## config.mk

```make
export PLATFORM = ihp-sg13g2
export DESIGN_NAME = aging_arbiter
export DESIGN_NICKNAME = d
export VERILOG_FILES = /design/src/rtl/aging_arbiter.sv
export SDC_FILE = /design/constraint.sdc
export NUM_CORES = 1
export LEC_CHECK = 0
export ABC_CLOCK_PERIOD_IN_PS = 2100
export BUFFER_PORTS_ARGS = -buffer_cell sg13g2_buf_2
export CAP_MARGIN = 10
export CORE_MARGIN = 20
export CORE_UTILIZATION = 54
export CTS_BUF_LIST = sg13g2_buf_16
export DETAILED_ROUTE_END_ITERATION = 8
export PLACE_DENSITY = 0.74
export SLEW_MARGIN = 20
export SYNTH_ARGS = -nofsm -noshare
export SYNTH_HDL_FRONTEND = slang
export SYNTH_SLANG_ARGS = --single-unit
```

## constraint.sdc

```tcl
create_clock -name clk -period 2.1 [get_ports clk]
set_input_delay 0.21 -clock clk [delete_from_list [all_inputs] [get_ports clk]]
set_output_delay 0.21 -clock clk [all_outputs]
set_load 0.01 [all_outputs]
```

## src/rtl/aging_arbiter.sv

```systemverilog
// Four-requester aging arbiter: the oldest pending request wins, ties go to the lowest index.
// Define AGING_ARB_TIMEOUT_EN to limit each grant tenure to HOLD_MAX cycles.
module aging_arbiter #(
  parameter int AGE_W    = 4,
  parameter int HOLD_MAX = 8
) (
  input  logic       clk,
  input  logic       reset,
  input  logic [3:0] req,
  output logic [3:0] gnt,
  output logic [1:0] owner,
  output logic       busy,
  output logic [3:0] age_sat
);

  localparam logic [AGE_W-1:0] AGE_MAX = {AGE_W{1'b1}};

  if (HOLD_MAX < 1 || HOLD_MAX > 255) begin : g_bad_hold
    $error("HOLD_MAX must lie in 1..255");
  end

  typedef enum logic {IDLE, GRANT} state_t;

  state_t           state, state_next;
  logic [3:0]       gnt_next;
  logic [1:0]       owner_next;
  logic [AGE_W-1:0] age [4];
  logic [1:0]       win_idx;
  logic             win_found;
  logic [AGE_W-1:0] win_age;
  logic             tenure_end;

  function automatic logic [AGE_W-1:0] sat_inc(input logic [AGE_W-1:0] a);
    return (a == AGE_MAX) ? a : a + 1'b1;
  endfunction

  // Strict greater-than keeps the lowest index on equal ages.
  always_comb begin
    win_idx   = 2'd0;
    win_found = 1'b0;
    win_age   = '0;
    for (int i = 0; i < 4; i++) begin
      if (req[i] && (!win_found || age[i] > win_age)) begin
        win_idx   = 2'(i);
        win_found = 1'b1;
        win_age   = age[i];
      end
    end
  end

`ifdef AGING_ARB_TIMEOUT_EN
  logic [7:0] hold, hold_next;

  assign tenure_end = (hold == 8'(HOLD_MAX - 1));

  always_comb begin
    hold_next = '0;
    if (state == GRANT && state_next == GRANT) hold_next = hold + 8'd1;
  end

  always_ff @(posedge clk) begin
    if (reset) hold <= '0;
    else       hold <= hold_next;
  end
`else
  assign tenure_end = 1'b0;
`endif

  always_comb begin
    state_next = state;
    gnt_next   = gnt;
    owner_next = owner;
    unique case (state)
      IDLE: begin
        gnt_next   = '0;
        owner_next = '0;
        if (win_found) begin
          state_next = GRANT;
          gnt_next   = 4'b0001 << win_idx;
          owner_next = win_idx;
        end
      end
      GRANT: begin
        if (!req[owner] || tenure_end) begin
          state_next = IDLE;
          gnt_next   = '0;
          owner_next = '0;
        end
      end
      default: begin
        state_next = IDLE;
        gnt_next   = '0;
        owner_next = '0;
      end
    endcase
  end

  always_ff @(posedge clk) begin
    if (reset) begin
      state <= IDLE;
      gnt   <= '0;
      owner <= '0;
    end else begin
      state <= state_next;
      gnt   <= gnt_next;
      owner <= owner_next;
    end
  end

  // The current holder keeps its cleared age; anyone else waiting ages by one.
  always_ff @(posedge clk) begin
    for (int i = 0; i < 4; i++) begin
      if (reset || !req[i] || gnt_next[i]) age[i] <= '0;
      else if (!gnt[i])                     age[i] <= sat_inc(age[i]);
    end
  end

  assign busy = (state == GRANT);

  always_comb begin
    for (int i = 0; i < 4; i++) age_sat[i] = (age[i] == AGE_MAX);
  end

endmodule

```

==> results of run 1 <==
==> power by group <==
group	total [W]	internal (W)	switching (W)
clock	0.000478	0.000348	0.000130
sequential	0.000641	0.000623	0.0000175
combinational	0.000174	0.0000738	0.000100
==> cells in the final DEF (no fill, tap or decap), types with 6 or more instances in the layout <==
cell,instances
and4_1,7
inv_1,11
and2_1,11
o21ai_1,13
nor2_1,16
a221oi_1,7
nand2b_1,13
nand3_1,10
nand2_1,30
dfrbpq_1,21
a21o_1,8
buf_2,22
tiehi,23
nor4_1,9
nand3b_1,6
a21oi_1,17
buf_1,30
==> cell type report <==
cell class / count / area share (%)
Multi-Input combinational cell: 193 / 50.1
Sequential cell: 23 / 28.0
Timing Repair Buffer: 53 / 10.7
Clock buffer: 5 / 5.61
Tie cell: 23 / 4.13
Inverter: 10 / 1.35
Clock inverter: 1 / 0.135
==> critical path, delay by kind of cell, from the launching register on <==
kind | cells | cell delay, ns
buffers and inverters | 4 | 0.44
and+or+nand+nor | 5 | 0.68
DFF | 1 | 0.26
AOI/OAI and AO/OA | 4 | 0.53
==> per-layer routing <==
metal	track usage [%]	vias up	wire [um]
Metal4	0.275	0	266
Metal2	18.1	860	3740
Metal3	10.6	55	2990
Metal1	-	1000	-
Metal5	0	-	0
==> registers in the layout, summed over array words and instances (netlist names) <==
| name | flops |
|---|---|
| gnt | 4 |
| busy | 1 |
| owner | 2 |
| age | 16 |
==> worst paths after layout <==
kind | end | slack (ns) | cells after the start
max | age[1][0] | 0.06 | 13
min reg2reg | age[0][3] | 0.34 | 2
min | age[0][3] | 0.34 | 2
max reg2reg | age[1][0] | 0.06 | 13
==> repair_timing <==
item                       4_1_cts  5_1_grt
setup endpoints to repair        0       18
setup buffers                    0        9
resized for setup                0       13
==> kinds of logic (layout without fill, tap and decap cells) <==
group,Yosys count,count (layout),synth area share [%]
AND/OR/NAND/NOR,133,133,39.3
flip-flops,23,23,35.0
multiplexers,2,2,1.75
XOR/XNOR,7,7,3.16
AO/OA/AOI/OAI,51,51,16.7
other,1,23,0.225
buffers and inverters,17,69,3.83
==> stage by stage <==
step / setup TNS, ns / cell area [um2]
2_1_floorplan: 0 / 3380
3_5_place_dp: 0 / 3660
4_1_cts: 0 / 3890
6_report: 0 / 4040
5_1_grt: -0.433 / 4040
3_3_place_gp: 0 / 3660
==> key figures, run 1 <==
Run status
  • Status: finished, final reports clean

Yosys
  • Mapped Area: 3220 um2
  • Yosys top cell area share: 35.0%
  • Top_reg_cell synth: dfrbpq_1
  • Area contributors post-synth: dfrbpq_1 (35%), nand2_1 (6.8%), a21oi_1 (5.4%), nor4_1 (4.4%), nand2b_1 (3.7%)
  • Area leader, netlist: dfrbpq_1
  • Most frequent cell after synthesis: nand2_1
  • Synth cell types: 31
  • Part of the Yosys area used for sequential elements: 35.0%
  • Post-Syn Instances: 234
  • Seq cells post-synth: 23
  • Synth warn: 1
  • Top cells by count, synth: nand2_1 (30), dfrbpq_1 (23), a21oi_1 (19)
  • Post-Syn Area per Cell: 13.8 um2

Critical path
  • Crit Path Max Fanout: 7
  • Crit-path slowest cell: dfrbpq_1
  • Most Frequent Cell on Critical Path: buf_1
  • Largest stage delay on the critical path: 0.26 ns
  • Worst endpoint data arrival time: 2.05 ns
  • Crit-path cells: nand3_1, buf_1, a21oi_1, buf_1, o21ai_1, o21ai_1, nand3b_1, a221oi_1, nor4_2, buf_2, buf_1, nor4_2, nor4_1
  • Setup crit end kind: register
  • Critical path startpoint: age[1][0]
  • WS Path Type: register to register
  • Critical path startpoint category: register
  • Worst endpoint required time: 2.10 ns
  • Worst r2r src: age[1][0]

Routing
  • Average wire per standard cell: 22.7 um
  • Drt drc: 0
  • Vias per inst: 6.22
  • Vias: 1915
  • Post-route ant nets: 0
  • Starting DRC count in detailed routing: 79
  • First-pass detailed-route iteration total: 4
  • Total wire length: 7.00 mm

Layout
  • Fill count: 274
  • FF+latch area: 1130 um2
  • Non-Filler Instances: 308
  • Final nets: 315
  • Area occupied by multi-input gates: 2020 um2
  • Syn-to-layout area delta: 25.5%
  • ANT cells: 0
  • Util after Layout: 73.3%
  • Share of layout cells above drive strength 1: 12.7%

Pwr
  • Design Power: 0.00129 W
  • Maximum VDD drop: 0.00275 V
  • Lkg Pwr: 113 nW
  • Pwr Density: 320 nW/um2

Clock network
  • Hold buffers post-CTS: 0
  • Htree depth: 2
  • CTS buffer count: 5
  • Reg clk slew, reported paths: 0.02 ns
  • Worst-skew pair later-pin latency: 0.13 ns
  • Max clock buf depth: 2
  • CTS tree: done
  • Root buf cell: buf_16
  • CTS Sinks: 23

Timing
  • Hold Violations, Final: 0
  • Least-Margin Pin Slew: 0.215 ns
  • Fmax: 490 MHz
  • Layout Skew: 0.00180 ns
  • WHS: 0.343 ns
  • Max-fanout violation count: 0
  • Fin crit period: 2.04 ns
  • Final period utilization: 97.2%
  • Setup-failing EPs final: 0
  • Final WS setup: 0.0578 ns
  • Final Max Tran Viols: 0
  • Max_slew headroom: 91.4%

Global route
  • Initial antenna violation count: 0
  • Largest net degree at the start of global routing: 9
  • Global-route total usage across every layer: 6.98%
  • Number of global-route vias before repair: 1840
  • Total grt overflow: 0
  • Global-route wire length before repair: 10.9 mm

Run
  • Max Cap Viol: 0

Placed design
  • IO Port Bufs: 16
  • Final Wtd Congestion: 0.483
  • Post-DP HPWL: 5.32 mm
  • DP Cell Count: 293
  • Place WS: 0.0228 ns

Die
  • Die Ht: 117 um
  • Num rows: 19
  • DIE WIDTH: 117 um
  • Core area: 5520 um2
  • Starting Density: 58.4%
  • Io pins: 17
  • # Taps: 0
  • Die area: 13700 um2

Worst hold path
  • Min-delay src: age[0][3]
  • Hold crit path type: register to register
No activity file was read; power rests on OpenSTA's default activity.
==> run 2, diff against run 1 <==
- CORE_UTILIZATION: 54 -> 25
- PLACE_DENSITY: 0.74 -> unset
- REMOVE_ABC_BUFFERS: unset -> 1
==> run 2 against run 1 <==
Against the previous run:
- final cell count decreased by 1.3%
- sequential share of layout area up 0.25 points
- design area fell by 0.72%
- die area grew 71%
- sequential power about the same
- critical path depth decreased by 1
- combinational power about the same
- worst hold slack lost 0.074 ns
- maximum frequency is 1.3% higher
- flip-flop and latch count unchanged
- wire length is 2.8% higher
- critical path type unchanged
- largest cell class unchanged
==> key figures, run 2 (synthesis results as in run 1) <==
Die
  • Die area: 23600 um2 (+71%)
  • DIE WIDTH: 153 um (+31%)
  • Core area: 12400 um2 (+130%)
  • Num rows: 29 (+10)
  • Die Ht: 153 um (+31%)
  • Starting Density: 25.9% (-32 points)
  • # Taps: 0 (unchanged)
  • Io pins: 17 (unchanged)

Global route
  • Grt Metal2 use: 9.94% (-8.2 points)
  • Initial antenna violation count: 0 (unchanged)
  • Number of global-route vias before repair: 1932 (+5.0%)
  • Gr busiest metal: Metal2
  • Total grt overflow: 0 (unchanged)
  • Largest net degree at the start of global routing: 9 (unchanged)
  • Metal4 Track Usage GR: 0.0194% (-0.26 points)
  • Global-route total usage across every layer: 4.03% (-3.0 points)
  • Metal3 GRT Util: 6.54% (-4.0 points)
  • Global-route wire length before repair: 11.1 mm (+1.2%)

Run status
  • Status: finished, final reports clean

Run
  • Max Cap Viol: 0 (unchanged)

Critical path
  • Most Frequent Cell on Critical Path: nor4_1
  • WS Path Type: register to register
  • Worst endpoint required time: 2.09 ns (about the same)
  • Crit Path Max Fanout: 7 (unchanged)
  • Worst endpoint data arrival time: 2.00 ns (-0.05 ns)
  • Setup crit end kind: register
  • Crit-path cells: nand2_1, a22oi_1, a221oi_1, nor4_1, and2_1, a21o_1, a221oi_1, nor4_2, buf_2, nor4_1, buf_1, nor4_1
  • Critical path startpoint category: register
  • Largest stage delay on the critical path: 0.26 ns (about the same)
  • Crit-path slowest cell: nor4_1

Layout
  • Fill count: 841 (+210%)
  • Syn-to-layout area delta: 24.6%
  • Max reg flops: 16 (unchanged)
  • Final Cell Area: 4010 um2 (-0.72%)
  • Largest regs: age: 16 flops, gnt: 4 flops, owner: 2 flops
  • Commonest non-fill, non-tap cells in the layout: nand2_1 (30), buf_1 (28), tiehi (23)
  • Util after Layout: 32.3% (-41 points)
  • Share of layout cells above drive strength 1: 12.5% (-0.16 points)
  • ANT cells: 0 (unchanged)
  • Most common cell after layout, fill and taps aside: nand2_1
  • Final nets: 311 (-1.3%)
  • Top reg by flops: age

Clock network
  • CTS tree: done
  • Reg clk slew, reported paths: 0.02 ns (about the same)
  • Hold buffers post-CTS: 0 (unchanged)
  • CTS buffer count: 5 (unchanged)
  • CTS Sinks: 23 (unchanged)
  • Worst-skew pair later-pin latency: 0.13 ns (about the same)
  • Htree depth: 2 (unchanged)
  • Max clock buf depth: 2 (unchanged)
  • Root buf cell: buf_16

Timing
  • Layout Skew: 0.00138 ns (-0.000420 ns)
  • Setup-failing EPs final: 0 (unchanged)
  • Final WS setup: 0.0848 ns (+0.0269 ns)
  • Final period utilization: 96.0% (-1.3 points)
  • Fin crit period: 2.02 ns (-0.0269 ns)
  • Hold Violations, Final: 0 (unchanged)
  • Setup TNS: 0 ns (unchanged)
  • RSZ-0062 raised after global routing: yes
  • Least-Margin Pin Slew: 0.237 ns (+0.0217 ns)
  • Max-fanout violation count: 0 (unchanged)
  • Max_slew headroom: 90.6% (-0.86 points)
  • Final Max Tran Viols: 0 (unchanged)
  • Fmax: 496 MHz (+1.3%)

Routing
  • Drt drc: 0 (unchanged)
  • Average wire per standard cell: 23.7 um (+4.2%)
  • Total wire length: 7.20 mm (+2.8%)
  • Starting DRC count in detailed routing: 82 (+3.8%)
  • Vias per inst: 6.49 (+4.4%)
  • Vias: 1973 (+3.0%)
  • Post-route ant nets: 0 (unchanged)
  • First-pass detailed-route iteration total: 4 (unchanged)

Placed design
  • Post-DP HPWL: 5.55 mm (+4.4%)
  • Final Wtd Congestion: 0.473 (-2.1%)
  • IO Port Bufs: 16 (unchanged)
  • Placed Instance Area: 3650 um2 (-0.45%)
  • Place WS: -0.0942 ns (-0.117 ns)

Pwr
  • Pwr Density: 322 nW/um2 (+0.66%)
  • Maximum VDD drop: 0.00279 V (+1.4%)
  • Lkg Pwr: 539 nW (+380%)
  • Design Power: 0.00129 W (about the same)

Worst hold path
  • Hold crit path type: primary input to register
## run 2: routing by layer
metal / share of wire, % / wire length [um] / vias to the layer above
Metal1: - / - / 990
Metal2: 52 / 3750 / 918
Metal3: 44 / 3150 / 63
Metal4: 4.0 / 285 / 2
Metal5: 0.29 / 21 / -
## run 2: what timing repair did
action	4_1_cts	5_1_grt
setup buffers	1	6
setup endpoints to repair	14	22
pin swaps	1	7
gates resized for setup	1	13
## run 2: worst max-delay path, delay by kind of cell, from the launching register on
family	cells	cell delay, ns
compound gates	4	0.57
buf+inv	2	0.25
flops	1	0.21
simple gates	6	0.83
## run 2: final timing paths
path                    end       from  slack, ns  depth (start not counted)
hold reg to reg    owner[1]   owner[1]       0.33                          2
setup reg to reg  age[0][1]  age[0][2]       0.08                         12
hold / removal       gnt[1]      reset       0.27                          2
setup / recovery  age[0][1]  age[0][2]       0.08                         12
## run 2: area by class of cell
| cell class | instances | area, um2 | share of cell area (%) |
|---|---|---|---|
| Tie cell | 23 | 167 | 4.16 |
| Multi-Input combinational cell | 193 | 2030 | 50.7 |
| Inverter | 10 | 54.4 | 1.36 |
| Clock inverter | 1 | 5.44 | 0.136 |
| Clock buffer | 5 | 227 | 5.65 |
| Sequential cell | 23 | 1130 | 28.2 |
| Timing Repair Buffer | 49 | 394 | 9.81 |
## run 2: where the power goes
| group | total (W) | internal, W | switching [W] |
|---|---|---|---|
| clock | 0.000479 | 0.000348 | 0.000131 |
| combinational | 0.000172 | 0.0000715 | 0.000101 |
| sequential | 0.000641 | 0.000624 | 0.0000172 |
| total | 0.00129 | 0.00104 | 0.000249 |
## run 2: metrics by stage
step                cells  hold slack (ns)
floorplan             249            0.263
global placement      291            0.326
detailed placement    291            0.328
CTS                   298            0.269
global route          304            0.275
finish                304            0.269
==> run 3, diff against run 2 <==
- ABC_CLOCK_PERIOD_IN_PS: 2100 -> 2400
- clock period: 2.1 -> 2.4 ns (I/O delays scaled with it)
==> run 3 against run 2 <==
Against the previous run:
- final cell count down 7.9%
- maximum frequency down 9.7%
- clock power down 12%
- largest power group unchanged
==> key figures, run 3 (synthesis results as in run 1) <==
Global route
  • Grt Metal2 use: 9.94% (unchanged)
  • Global-route total usage across every layer: 3.97% (-0.059 points)
  • Number of global-route vias before repair: 1779 (-7.9%)
  • Metal4 Track Usage GR: 0% (-0.019 points)
  • Total grt overflow: 0 (unchanged)
  • Largest net degree at the start of global routing: 9 (unchanged)
  • Metal3 GRT Util: 6.35% (-0.19 points)
  • Gr busiest metal: Metal2
  • Initial antenna violation count: 0 (unchanged)
  • Global-route wire length before repair: 10.9 mm (-2.0%)

Layout
  • Most common cell after layout, fill and taps aside: nand2_1
  • Share of layout cells above drive strength 1: 8.57% (-3.9 points)
  • Max reg flops: 16 (unchanged)
  • Largest regs: age: 16 flops, gnt: 4 flops, owner: 2 flops
  • Top reg by flops: age
  • Commonest non-fill, non-tap cells in the layout: nand2_1 (30), dfrbpq_1 (23), tiehi (23)
  • Fill count: 841 (unchanged)
  • ANT cells: 0 (unchanged)
  • Syn-to-layout area delta: 17.0%
  • Final nets: 287 (-7.7%)

Routing
  • Starting DRC count in detailed routing: 142 (+73%)
  • Average wire per standard cell: 24.3 um (+2.7%)
  • Drt drc: 0 (unchanged)
  • DRT Metal2 WL: 3.30 mm (-12%)
  • Metal3 WL: 3.07 mm (-2.5%)
  • Total wire length: 6.81 mm (-5.4%)
  • Vias: 1848 (-6.3%)
  • Vias per inst: 6.60 (+1.7%)
  • First-pass detailed-route iteration total: 4 (unchanged)
  • Post-route ant nets: 0 (unchanged)
  • Metal4 routed WL: 438 um (+54%)

Pwr
  • Lkg Pwr: 553 nW (+2.6%)
  • Internal: 0.000903 W (-13%)
  • Pwr Density: 297 nW/um2 (-7.9%)
  • Clock power share: 37.7% (+0.6 points)
  • Flop pwr share: 50.5% (+0.9 points)
  • Maximum VDD drop: 0.00210 V (-25%)
  • Logic pwr share: 11.8% (-1.5 points)
  • Sw frac: 19.1% (-0.17 points)
  • Switching power: 0.000213 W (-14%)

Placed design
  • Place WS: 0.167 ns (+0.261 ns)
  • Post-DP HPWL: 5.33 mm (-4.1%)
  • Final Wtd Congestion: 0.480 (+1.3%)
  • IO Port Bufs: 16 (unchanged)

Critical path
  • WS Path Type: register to register
  • Setup crit end kind: register
  • Worst endpoint required time: 2.37 ns (+0.28 ns)
  • Crit Path Max Fanout: 8 (+1)
  • Worst endpoint data arrival time: 2.21 ns (+0.21 ns)
  • Critical path startpoint category: register

Clock network
  • CTS buffer count: 5 (unchanged)
  • Htree depth: 2 (unchanged)
  • Worst-skew pair later-pin latency: 0.13 ns (about the same)
  • Max clock buf depth: 2 (unchanged)
  • CTS tree: done
  • Root buf cell: buf_16
  • CTS Sinks: 23 (unchanged)
  • Reg clk slew, reported paths: 0.02 ns (about the same)

Die
  • DIE WIDTH: 153 um (unchanged)
  • Num rows: 29 (unchanged)
  • # Taps: 0 (unchanged)
  • Die Ht: 153 um (unchanged)
  • Io pins: 17 (unchanged)
  • Core area: 12400 um2 (unchanged)
  • Starting Density: 25.9% (unchanged)
  • Die area: 23600 um2 (unchanged)

Timing
  • Max_slew headroom: 90.0% (-0.51 points)
  • Final WS setup: 0.168 ns (+0.0836 ns)
  • Fin crit period: 2.23 ns (+0.216 ns)
  • Least-Margin Pin Slew: 0.249 ns (+0.0128 ns)
  • WHS: 0.256 ns (-0.0126 ns)
  • Hold Violations, Final: 0 (unchanged)
  • Final Max Tran Viols: 0 (unchanged)
  • Layout Skew: 0.000847 ns (-0.000532 ns)
  • Fmax: 448 MHz (-9.7%)
  • Max-fanout violation count: 0 (unchanged)
  • Final period utilization: 93.0% (-3.0 points)
  • Setup-failing EPs final: 0 (unchanged)
  • Setup TNS: 0 ns (unchanged)

Run status
  • Status: finished, final reports clean

Run
  • Max Cap Viol: 0 (unchanged)

Worst hold path
  • Hold crit path type: primary input to register
[run 3: power groups by stage]
stage / clock (W) / sequential (W) / combinational (W)
finish: 0.000421 / 0.000564 / 0.000132
global route: 0.000444 / 0.000567 / 0.000145
detailed placement: 0 / 0.000568 / 0.000127
CTS: 0.000427 / 0.000565 / 0.000128
floorplan: 0 / 0.000564 / 0.0000840
global placement: 0 / 0.000568 / 0.000127
[run 3: worst max-delay path: stages (launching register included)]
cell      delay [ns]
dfrbpq_1        0.28
nand2_1         0.12
a22oi_1         0.18
a221oi_1        0.16
nor4_1          0.26
and2_1          0.16
a21o_1          0.15
a221oi_1        0.12
nor4_2          0.24
buf_1           0.15
nor3_1          0.07
a221oi_1        0.19
[run 3: timing repair]
action	CTS	global route
resized for setup	0	1
hold endpoints to repair	0	0
setup buffers	0	2
endpoints found under the setup margin	0	8
hold buffers	0	0
[run 3: worst paths after layout]
check	start	to	slack [ns]	depth (start not counted)
worst max-delay path	age[0][2]	owner[0]	0.17	11
worst max register to register	age[0][2]	owner[0]	0.17	11
worst min-delay path	reset	gnt[0]	0.26	2
worst min register to register	owner[1]	owner[1]	0.33	2
[run 3: routing by layer]
layer,up-vias,share of wire (%)
Metal3,93,45
Metal5,-,0
Metal1,941,-
Metal2,814,48
Metal4,0,6.4
[run 3: stage by stage]
step / std cells / total power [W] / cell area [um2] / utilization, %
finish: 280 / 0.00112 / 3760 / 30.3
floorplan: 249 / 0.000648 / 3310 / -
global route: 280 / 0.00116 / 3760 / 30.3
detailed placement: 272 / 0.000695 / 3510 / 28.2
CTS: 278 / 0.00112 / 3740 / 30.1
global placement: 272 / 0.000695 / 3510 / 28.2
[run 3: area by class of cell]
| type | instances | area (um2) | area share, % |
|---|---|---|---|
| multi-input combinational | 193 | 1970 | 52.4 |
| sequential | 23 | 1130 | 29.9 |
| clock buffer | 5 | 227 | 6.02 |
| timing repair buffer | 25 | 212 | 5.64 |
| tie | 23 | 167 | 4.43 |
| inverter | 10 | 54.4 | 1.45 |
| clock inverter | 1 | 5.44 | 0.145 |
